`config.mk`:
```
export PLATFORM = ihp-sg13g2
export DESIGN_NAME = add64_word_sequencer_flat
export DESIGN_NICKNAME = d
export VERILOG_FILES = /design/src/rtl/add64_word_sequencer_pkg.sv /design/src/rtl/add64_word_sequencer_if.sv /design/src/rtl/add64_word_sequencer_adder.sv /design/src/rtl/add64_word_sequencer.sv /design/src/flat_wrapper.sv
export SDC_FILE = /design/constraint.sdc
export NUM_CORES = 1
export LEC_CHECK = 0
export ABC_AREA = 1
export BUFFER_PORTS_ARGS = -buffer_cell sg13g2_buf_2
export CORE_MARGIN = 22
export CORE_UTILIZATION = 39
export CTS_BUF_LIST = sg13g2_buf_4
export CTS_CLUSTER_SIZE = 4
export DETAILED_ROUTE_END_ITERATION = 10
export PLACE_DENSITY_LB_ADDON = 0.1
export SLEW_MARGIN = 10
export SYNTH_ARGS = -nofsm -noshare
export SYNTH_HDL_FRONTEND = slang
export SYNTH_HIERARCHICAL = 1
export SYNTH_SLANG_ARGS = --single-unit
```
`constraint.sdc`:
```
create_clock -name clk -period 3.7 [get_ports clk]
set_input_delay 0.185 -clock clk [delete_from_list [all_inputs] [get_ports clk]]
set_output_delay 0.185 -clock clk [all_outputs]
set_load 0.01 [all_outputs]
```
`src/rtl/add64_word_sequencer_pkg.sv`:
```
// Shared constants and encodings for the word-wide front end of the 64-bit adder.
package add64_word_sequencer_pkg;

  localparam int W = 32;
  localparam int N = 64;

  typedef enum logic [1:0] {
    LOAD = 2'd0,
    CALC = 2'd1,
    OUT  = 2'd2
  } state_t;

  typedef enum logic [1:0] {
    BEAT_ALO = 2'd0,
    BEAT_AHI = 2'd1,
    BEAT_BLO = 2'd2,
    BEAT_BHI = 2'd3
  } beat_t;

endpackage

```
`src/rtl/add64_word_sequencer_if.sv`:
```
// Operand-beat input handshake and result output handshake of the sequencer.
interface add64_word_sequencer_if #(
  parameter int W = add64_word_sequencer_pkg::W,
  parameter int N = add64_word_sequencer_pkg::N
);

  logic         in_valid;
  logic         in_ready;
  logic [W-1:0] in_data;
  logic         in_cin;
  logic         out_valid;
  logic         out_ready;
  logic [N-1:0] out_sum;
  logic         out_cout;
  logic         busy;

  // Producer of beats and consumer of results.
  modport master (
    output in_valid, in_data, in_cin, out_ready,
    input  in_ready, out_valid, out_sum, out_cout, busy
  );

  // The sequencer itself.
  modport slave (
    input  in_valid, in_data, in_cin, out_ready,
    output in_ready, out_valid, out_sum, out_cout, busy
  );

endinterface

```
`src/rtl/add64_word_sequencer_adder.sv`:
```
// Modular 64-bit adder built from two half-width adders; the carry between the
// halves ripples internally. The clock pin exists for drop-in compatibility and
// is not used by the combinational sum.
module adder64bitmodular #(
  parameter int N = 64
) (
  input  logic         clk,
  input  logic [N-1:0] a,
  input  logic [N-1:0] b,
  input  logic         cin,
  output logic [N-1:0] s,
  output logic         cout
);

  localparam int H = N / 2;

  logic         unused_clk;
  logic [H:0]   lo_sum;
  logic [H:0]   hi_sum;

  assign unused_clk = clk;

  assign lo_sum = {1'b0, a[H-1:0]} + {1'b0, b[H-1:0]} + {{H{1'b0}}, cin};
  assign hi_sum = {1'b0, a[N-1:H]} + {1'b0, b[N-1:H]} + {{H{1'b0}}, lo_sum[H]};

  assign s    = {hi_sum[H-1:0], lo_sum[H-1:0]};
  assign cout = hi_sum[H];

endmodule

```
`src/rtl/add64_word_sequencer.sv`:
```
// Collects A and B as four W-bit beats, runs them through the modular adder for
// one cycle, and holds {cout,sum} on a valid/ready output until taken.
module add64_word_sequencer #(
  parameter int W = 32,
  parameter int N = 64
) (
  input  logic                    clk,
  input  logic                    rst,
  add64_word_sequencer_if.slave   bus
);

  import add64_word_sequencer_pkg::*;

  if (N != 2 * W) begin : g_width_check
    $error("add64_word_sequencer: N must equal 2*W");
  end

  state_t       state;
  state_t       state_nxt;
  logic [1:0]   beat;
  logic         accept;

  logic [N-1:0] a_p0;
  logic [N-1:0] b_p0;
  logic         cin_p0;

  logic [N-1:0] sum_c;
  logic         cout_c;

  logic [N-1:0] sum_p1;
  logic         cout_p1;
  logic         vld_p1;

  // Beats are only taken in LOAD, and never while reset is asserted.
  assign bus.in_ready = (state == LOAD) && !rst;
  assign accept       = bus.in_valid && bus.in_ready;

  // Next-state decision for the LOAD -> CALC -> OUT cycle.
  always_comb begin
    state_nxt = state;
    unique case (state)
      LOAD:    if (accept && (beat == BEAT_BHI)) state_nxt = CALC;
      CALC:    state_nxt = OUT;
      OUT:     if (bus.out_ready) state_nxt = LOAD;
      default: state_nxt = LOAD;
    endcase
  end

  // State register.
  always_ff @(posedge clk) begin
    if (rst) state <= LOAD;
    else     state <= state_nxt;
  end

  // ---- stage p0: operand assembly from bus beats ----
  // Steer each accepted beat into its operand half; the counter wraps 3 -> 0.
  always_ff @(posedge clk) begin
    if (rst) begin
      beat   <= 2'd0;
      a_p0   <= '0;
      b_p0   <= '0;
      cin_p0 <= 1'b0;
    end else if (accept) begin
      unique case (beat)
        BEAT_ALO: a_p0[W-1:0] <= bus.in_data;
        BEAT_AHI: a_p0[N-1:W] <= bus.in_data;
        BEAT_BLO: b_p0[W-1:0] <= bus.in_data;
        BEAT_BHI: begin
          b_p0[N-1:W] <= bus.in_data;
          cin_p0      <= bus.in_cin;
        end
        default: ;
      endcase
      beat <= beat + 2'd1;
    end
  end

  adder64bitmodular #(
    .N (N)
  ) u_adder (
    .clk  (clk),
    .a    (a_p0),
    .b    (b_p0),
    .cin  (cin_p0),
    .s    (sum_c),
    .cout (cout_c)
  );

  // ---- stage p1: registered result ----
  // Capture the adder output during CALC; it then stays put through OUT and beyond.
  always_ff @(posedge clk) begin
    if (rst) begin
      sum_p1  <= '0;
      cout_p1 <= 1'b0;
    end else if (state == CALC) begin
      sum_p1  <= sum_c;
      cout_p1 <= cout_c;
    end
  end

  assign vld_p1 = (state == OUT);

  assign bus.out_valid = vld_p1;
  assign bus.out_sum   = sum_p1;
  assign bus.out_cout  = cout_p1;
  assign bus.busy      = !((state == LOAD) && (beat == 2'd0));

endmodule

```
`src/flat_wrapper.sv`:
```
// flat-port wrapper written by rule: the top's interface ports become plain ports
module add64_word_sequencer_flat import add64_word_sequencer_pkg::*;
#(
  parameter int W = 32,
  parameter int N = 64
)
  (clk, rst, bus_in_valid, bus_in_data, bus_in_cin, bus_out_ready, bus_in_ready, bus_out_valid, bus_out_sum, bus_out_cout, bus_busy);
  add64_word_sequencer_if #(.W(W), .N(N)) bus_i ();
  input  logic clk;
  input  logic rst;
  input wire logic [$bits(bus_i.in_valid)-1:0] bus_in_valid;
  input wire logic [$bits(bus_i.in_data)-1:0] bus_in_data;
  input wire logic [$bits(bus_i.in_cin)-1:0] bus_in_cin;
  input wire logic [$bits(bus_i.out_ready)-1:0] bus_out_ready;
  output wire logic [$bits(bus_i.in_ready)-1:0] bus_in_ready;
  output wire logic [$bits(bus_i.out_valid)-1:0] bus_out_valid;
  output wire logic [$bits(bus_i.out_sum)-1:0] bus_out_sum;
  output wire logic [$bits(bus_i.out_cout)-1:0] bus_out_cout;
  output wire logic [$bits(bus_i.busy)-1:0] bus_busy;
  assign bus_i.in_valid = bus_in_valid;
  assign bus_i.in_data = bus_in_data;
  assign bus_i.in_cin = bus_in_cin;
  assign bus_i.out_ready = bus_out_ready;
  assign bus_in_ready = bus_i.in_ready;
  assign bus_out_valid = bus_i.out_valid;
  assign bus_out_sum = bus_i.out_sum;
  assign bus_out_cout = bus_i.out_cout;
  assign bus_busy = bus_i.busy;
  add64_word_sequencer #(.W(W), .N(N)) u_core (.clk(clk), .rst(rst), .bus(bus_i));
endmodule
```
==> results.py, run 1 <==
metrics = {
    "floorplanning": {
        "start_util": 0.3968,
        "core-area_mm2": 0.05945,
        "die_w_um": 290.0,
        "die_h_um": 290.0,
        "io_pins": 105,
        "dieArea_mm2": 0.08407,
        "tap_cells": 0,
        "rows": 64,
    },
    "placement": {
        "hpwl_um": 35760,
        "placed_area_mm2": 0.02568,
        "preCtsSetupSlack_ns": 0.1849,
        "portBuffers": 104,
        "gp_congestion": 0.5100,
    },
    "sta": {
        "hold_viol_final": 0,
        "setup_slack_ns": 0.3434,
        "skew_ns": 0.01628,
        "max_slew_margin": 0.7587,
        "clock.fmax_ghz": 0.2979,
        "tightest_slew_ns": 0.6050,
        "tns_ns": 0,
        "final-setup-viol-count": 0,
        "slew_violations": 0,
        "drv_fanout": 1,
        "timing.final.crit_share": 0.9072,
        "min_period_ns": 3.357,
    },
    "clock_network": {
        "cts-htree-levels": 5,
        "cts_made_buffers": 49,
        "clkLatencyLatePin_ns": 0.42,
        "cts_buffer_depth": 3,
        "root_buffer": "buf_4",
        "cts.sinks": 198,
        "clk_pin_slew_ns": 0.05,
        "cts_tree": "done",
    },
    "synth": {
        "yosysWarnings": 5,
        "ys_types": 33,
        "yosys.cell_count.top_type": "nand2_1",
        "yosys_most_used_dff": "dfrbpq_1",
        "synth_common_cells": "253 x nand2_1, 198 x dfrbpq_1, 169 x inv_1",
        "yosysSeqAreaShare": 0.4111,
        "ys_top_cells_by_area": "dfrbpq_1 41%, nand2b_2 8.1%, nand2_1 7.8%",
        "syn_inst": 1663,
        "synth_top_area_frac": 0.4111,
        "synth_top_area_cell": "dfrbpq_1",
        "synth_area_per_cell_um2": 14.19,
        "synth_seq_cells": 198,
        "syn_area_mm2": 0.02359,
    },
    "grt": {
        "grt_antenna_before_repair": 0,
        "grt_max_degree": 17,
        "overflow": 0,
        "first_global_vias": 11250,
        "grt_use_total": 0.06978,
        "grt_pass1_wl_um": 69950,
    },
    "cells_and_area": {
        "area_growth_pct": 12.79,
        "antennaDiodeCount": 0,
        "drive_gt1_frac": 0.1885,
        "fin_area_mm2": 0.02661,
        "nNetsFinal": 2107,
    },
    "power_and_ir_drop": {
        "peakVddDrop_mv": 5.497,
        "leakagePower_uw": 2.133,
        "powerDensity_mw_per_mm2": 163.6,
    },
    "routing": {
        "route.detailed.drc": 0,
        "routedWlPerCell_um": 21.43,
        "vias_per_cell": 5.215,
        "drt_iter0_markers": 445,
        "ant_nets": 0,
        "dr.pass1.iters": 4,
        "num_vias": 10820,
        "drt_wl_total_um": 44460,
    },
    "critical_path": {
        "arrival_ns": 3.65,
        "critical_path.max_stage_delay_ns": 0.20,
        "crit_path_end_kind": "flop",
        "r2r_slack_ns": 0.34,
        "required_ns": 4.00,
        "crit_top_cell": "nand3_1",
        "critical_path_class": "flop to flop",
        "critPathSlowestCell": "dfrbpq_2",
        "critPathMaxFanout": 3,
        "cp-start-kind": "flop",
    },
    "status": {
        "outcome": "complete, but fails checks",
        "violations": "fanout limit",
    },
    "min_path": {
        "hp-class": "input port to flop",
    },
    "run": {
        "cap_violations": 0,
    },
}
## final timing paths
check | cells past startpoint | to | from
setup reg to reg | 42 | u_core/bus.out_sum[31] | u_core/a_p0[0]
hold reg to reg | 2 | u_core/bus.out_sum[23] | u_core/bus.out_sum[23]
hold / removal | 5 | u_core/a_p0[37] | bus_in_data[5]
setup / recovery | 42 | u_core/bus.out_sum[31] | u_core/a_p0[0]
## timing repair
action,in CTS,in global routing
hold buffers,2,0
setup buffers,0,20
gates resized for setup,0,4
setup endpoints to repair,0,11
hold endpoints to repair,3,0
## placed cells by master, fill, tap and decap left out
cell           instances
a21oi_2                2
or2_1                 18
inv_1                175
buf_1                149
inv_2                  4
xnor2_1               41
nand2b_1              17
nand2_2               59
nand3_1               35
tiehi                198
a21oi_1              116
inv_4                  1
nor3_1                 2
nor3_2                 1
nand2_1              251
dfrbpq_1             196
nor2b_1              153
nor2_1               103
xor2_1                16
dlygate4sd3_1          2
buf_4                 50
or2_2                  2
dfrbpq_2               2
nor4_1                 1
nor2_2                 6
nand2b_2             131
nand4_1              130
nor2b_2               24
and2_2                 4
a21o_1                 2
a221oi_1               2
o21ai_1               74
and2_1                 2
buf_2                105
## routing by layer
| metal | part of all wire | GRT usage | wire, µm | up-vias |
|---|---|---|---|---|
| Metal5 | 0.00052 | 0 | 23 | - |
| Metal4 | 0.015 | 0.00005115 | 668 | 5 |
| Metal3 | 0.41 | 0.1074 | 18400 | 124 |
| Metal2 | 0.57 | 0.1793 | 25370 | 4622 |
| Metal1 | - | - | - | 6064 |
## per-stage QoR
step	power, µW	cells	hold WS, ns	utilization
2_1_floorplan	3293	1860	0.3118	-
3_3_place_gp	3364	1997	0.3198	0.4319
3_5_place_dp	3367	1997	0.3183	0.4319
4_1_cts	4394	2054	0.05238	0.4449
5_1_grt	4529	2074	0.05620	0.4476
6_report	4353	2074	0.08606	0.4476
## report_power, final
part           switching, µW  internal, µW
Clock                    533           491
Combinational            213           148
Sequential              22.4          2940
## sequential cells by signal (all words and copies together), names as in the netlist
signal               cells
u_core/a_p0             64
u_core/beat              2
u_core/b_p0             64
u_core/bus.out_sum      64
u_core/state             2
u_core/cin_p0            1
u_core/bus.out_cout      1
## kinds of logic after synthesis
logic type      synth area share
simple gates              0.3833
buf+inv                  0.09359
flops                     0.4111
compound gates           0.07660
xor+xnor                 0.03507
other cells            0.0003076
## layout make-up
type                       instances  area [µm²]
tie                              198        1437
clock inverter                     6       32.66
timing repair buffer             257        2081
multi-input combinational       1192       11680
clock buffer                      49       711.2
sequential                       198        9703
fill                            3819       32840
inverter                         174       959.8
## worst max-delay path, delay by kind of cell (launching register included)
family / cells / cell delay, ns
buffers and inverters: 1 / 0.03
and+or+nand+nor: 39 / 2.80
DFF: 1 / 0.20
AOI/OAI and AO/OA: 2 / 0.20
Power figures use the tool's default switching activity.
==> run 2: changes to the inputs <==
BUFFER_PORTS_ARGS = -buffer_cell sg13g2_buf_4   (was -buffer_cell sg13g2_buf_2)
==> run 2 against run 1 <==
The run still ends with fanout limit unresolved. First-iteration DRC count increased by 2.9%. Total power increased by 0.34%. Final area increased by 2.0%. Register-to-register slack improved by 0.05 ns. Flip-flop and latch count unchanged. Via count increased by 0.43%. Sequential power about the same. Setup slack improved by 0.049 ns. Final cell count decreased by 0.29%. Count of clock-buffer cells in the layout unchanged. Sequential share of layout area decreased by 0.70 points. Largest power group unchanged.
==> results.py, run 2 (synthesis gave the netlist of run 1 again) <==
metrics = {
    "sta": {
        "skew_ns": 0.01171,
        "min_period_ns": 3.308,
        "final-setup-viol-count": 0,
        "timing.final.crit_share": 0.8941,
        "max_slew_margin": 0.7521,
        "tightest_slew_ns": 0.6215,
        "clock.fmax_ghz": 0.3023,
        "hold_viol_final": 0,
        "hold_ws_ns": 0.1085,
        "drv_fanout": 1,
        "slew_violations": 0,
    },
    "grt": {
        "grt_max_degree": 17,
        "grt_use_total": 0.07078,
        "overflow": 0,
        "grt_antenna_before_repair": 0,
        "first_global_vias": 11360,
        "grt_pass1_wl_um": 71430,
    },
    "routing": {
        "wl_metal2_um": 25610,
        "num_vias": 10860,
        "routed.top_layer": "Metal4",
        "ant_nets": 0,
        "metal3_length_um": 18370,
        "routed-wl-metal4_um": 484,
        "route.detailed.drc": 0,
        "routedWlPerCell_um": 21.50,
        "dr.pass1.iters": 4,
        "drt_iter0_markers": 458,
        "vias_per_cell": 5.252,
        "drt_wl_total_um": 44470,
    },
    "critical_path": {
        "arrival_ns": 3.61,
        "critPathSlowestCell": "dfrbpq_2",
        "worstSetupEndpoint": "u_core/bus.out_sum[61]",
        "cp-start-kind": "flop",
        "critical_path_class": "flop to flop",
        "critPathMaxFanout": 3,
        "critical_path.max_stage_delay_ns": 0.20,
        "required_ns": 4.01,
        "r2r-start": "u_core/a_p0[0]",
        "crit_start": "u_core/a_p0[0]",
        "r2r-end": "u_core/bus.out_sum[61]",
        "crit_top_cell": "nand2_2",
        "reg2reg_depth": 49,
        "crit_path_end_kind": "flop",
        "r2r_slack_ns": 0.39,
    },
    "clock_network": {
        "cts_tree": "done",
        "cts.sinks": 198,
        "cts-htree-levels": 5,
        "clkLatencyLatePin_ns": 0.43,
        "cts_made_buffers": 49,
        "cts_buffer_depth": 3,
        "clk_pin_slew_ns": 0.05,
        "root_buffer": "buf_4",
    },
    "min_path": {
        "hp-class": "input port to flop",
        "hold_depth": 5,
    },
    "cells_and_area": {
        "nNetsFinal": 2101,
        "fillerInstances": 3807,
        "multi_input_area_mm2": 0.01169,
        "area_growth_pct": 15.01,
        "post-route-util": 0.4564,
        "layout_commonest_cell": "nand2_1",
        "stdcell_count": 2068,
        "layout_common_cells": "252 x nand2_1, 198 x tiehi, 195 x dfrbpq_1",
        "regArea_mm2": 0.009705,
        "antennaDiodeCount": 0,
        "drive_gt1_frac": 0.1896,
    },
    "placement": {
        "gp_congestion": 0.5111,
        "dp_cells": 1993,
        "hpwl_um": 35900,
        "portBuffers": 104,
    },
    "status": {
        "outcome": "complete, but fails checks",
        "violations": "fanout limit",
    },
    "floorplanning": {
        "die_h_um": 290.0,
        "start_util": 0.3968,
        "tap_cells": 0,
        "core-area_mm2": 0.05945,
        "dieArea_mm2": 0.08407,
        "io_pins": 105,
        "die_w_um": 290.0,
        "rows": 64,
    },
    "power_and_ir_drop": {
        "peakVddDrop_mv": 3.046,
        "leakagePower_uw": 2.118,
        "powerDensity_mw_per_mm2": 161.0,
        "clkPwrFrac": 0.236,
        "power_frac_seq": 0.679,
        "swShare": 0.1772,
        "finalPower_uw": 4367,
        "power_switching_uw": 773.8,
        "internal-power_uw": 3592,
        "pwr-share-comb": 0.085,
    },
    "run": {
        "cap_violations": 0,
    },
}
[run 2: cell types whose count changed in the layout (fill, tap and decap cells not counted), sizes merged]
cell  previous run  this run
buf            304       298
[run 2: worst min-delay path by stage]
stage                                 startpoint                endpoint  slack (ns)
after floorplan                   u_core/beat[1]          u_core/beat[1]        0.31
after global placement    u_core/bus.out_sum[38]  u_core/bus.out_sum[38]        0.32
after detailed placement  u_core/bus.out_sum[36]  u_core/bus.out_sum[36]        0.33
after CTS                        bus_in_data[24]         u_core/b_p0[56]        0.08
after global routing             bus_in_data[27]         u_core/a_p0[59]        0.07
final                             bus_in_data[6]         u_core/b_p0[38]        0.11
[run 2: layout make-up]
cell class | instances | share of cell area
clock buffer | 49 | 0.02621
clock inverter | 6 | 0.001204
inverter | 174 | 0.03537
multi-input combinational | 1192 | 0.4309
sequential | 198 | 0.3577
tie | 198 | 0.05296
timing repair buffer | 251 | 0.09569
[run 2: stage by stage]
stage	worst slack, ns	cell area (µm²)	TNS, ns
after floorplan	0.7326	25020	0
after global placement	0.3018	26210	0
after detailed placement	0.2208	26210	0
after CTS	0.2048	26980	0
after global routing	-0.004857	27130	-0.01532
final	0.3919	27130	0
[run 2: layer usage]
layer | track usage | vias to the layer above
Metal1 | - | 6047
Metal2 | 0.1831 | 4728
Metal3 | 0.1080 | 87
Metal4 | 0 | 0
Metal5 | 0 | -
[run 2: timing repair]
action / CTS / global route
hold buffers: 2 / 0
endpoints found under the hold margin: 4 / 0
resized for setup: 0 / 6
setup buffers: 0 / 18
setup endpoints to repair: 0 / 12
[run 2: worst max-delay path, delay by kind of cell (launching register included)]
| family | cells | cell delay [ns] |
|---|---|---|
| AO/OA/AOI/OAI | 2 | 0.19 |
| XOR/XNOR | 1 | 0.09 |
| buffers and inverters | 1 | 0.05 |
| flip-flops | 1 | 0.20 |
| AND/OR/NAND/NOR | 45 | 2.68 |
[run 2: power by group through the flow]
stage | clock [µW] | combinational, µW | sequential, µW
after detailed placement | 0 | 369 | 3010
final | 1030 | 370 | 2970
after global routing | 1160 | 417 | 2960
after floorplan | 0 | 294 | 3000
after CTS | 1070 | 371 | 2960
after global placement | 0 | 367 | 3010
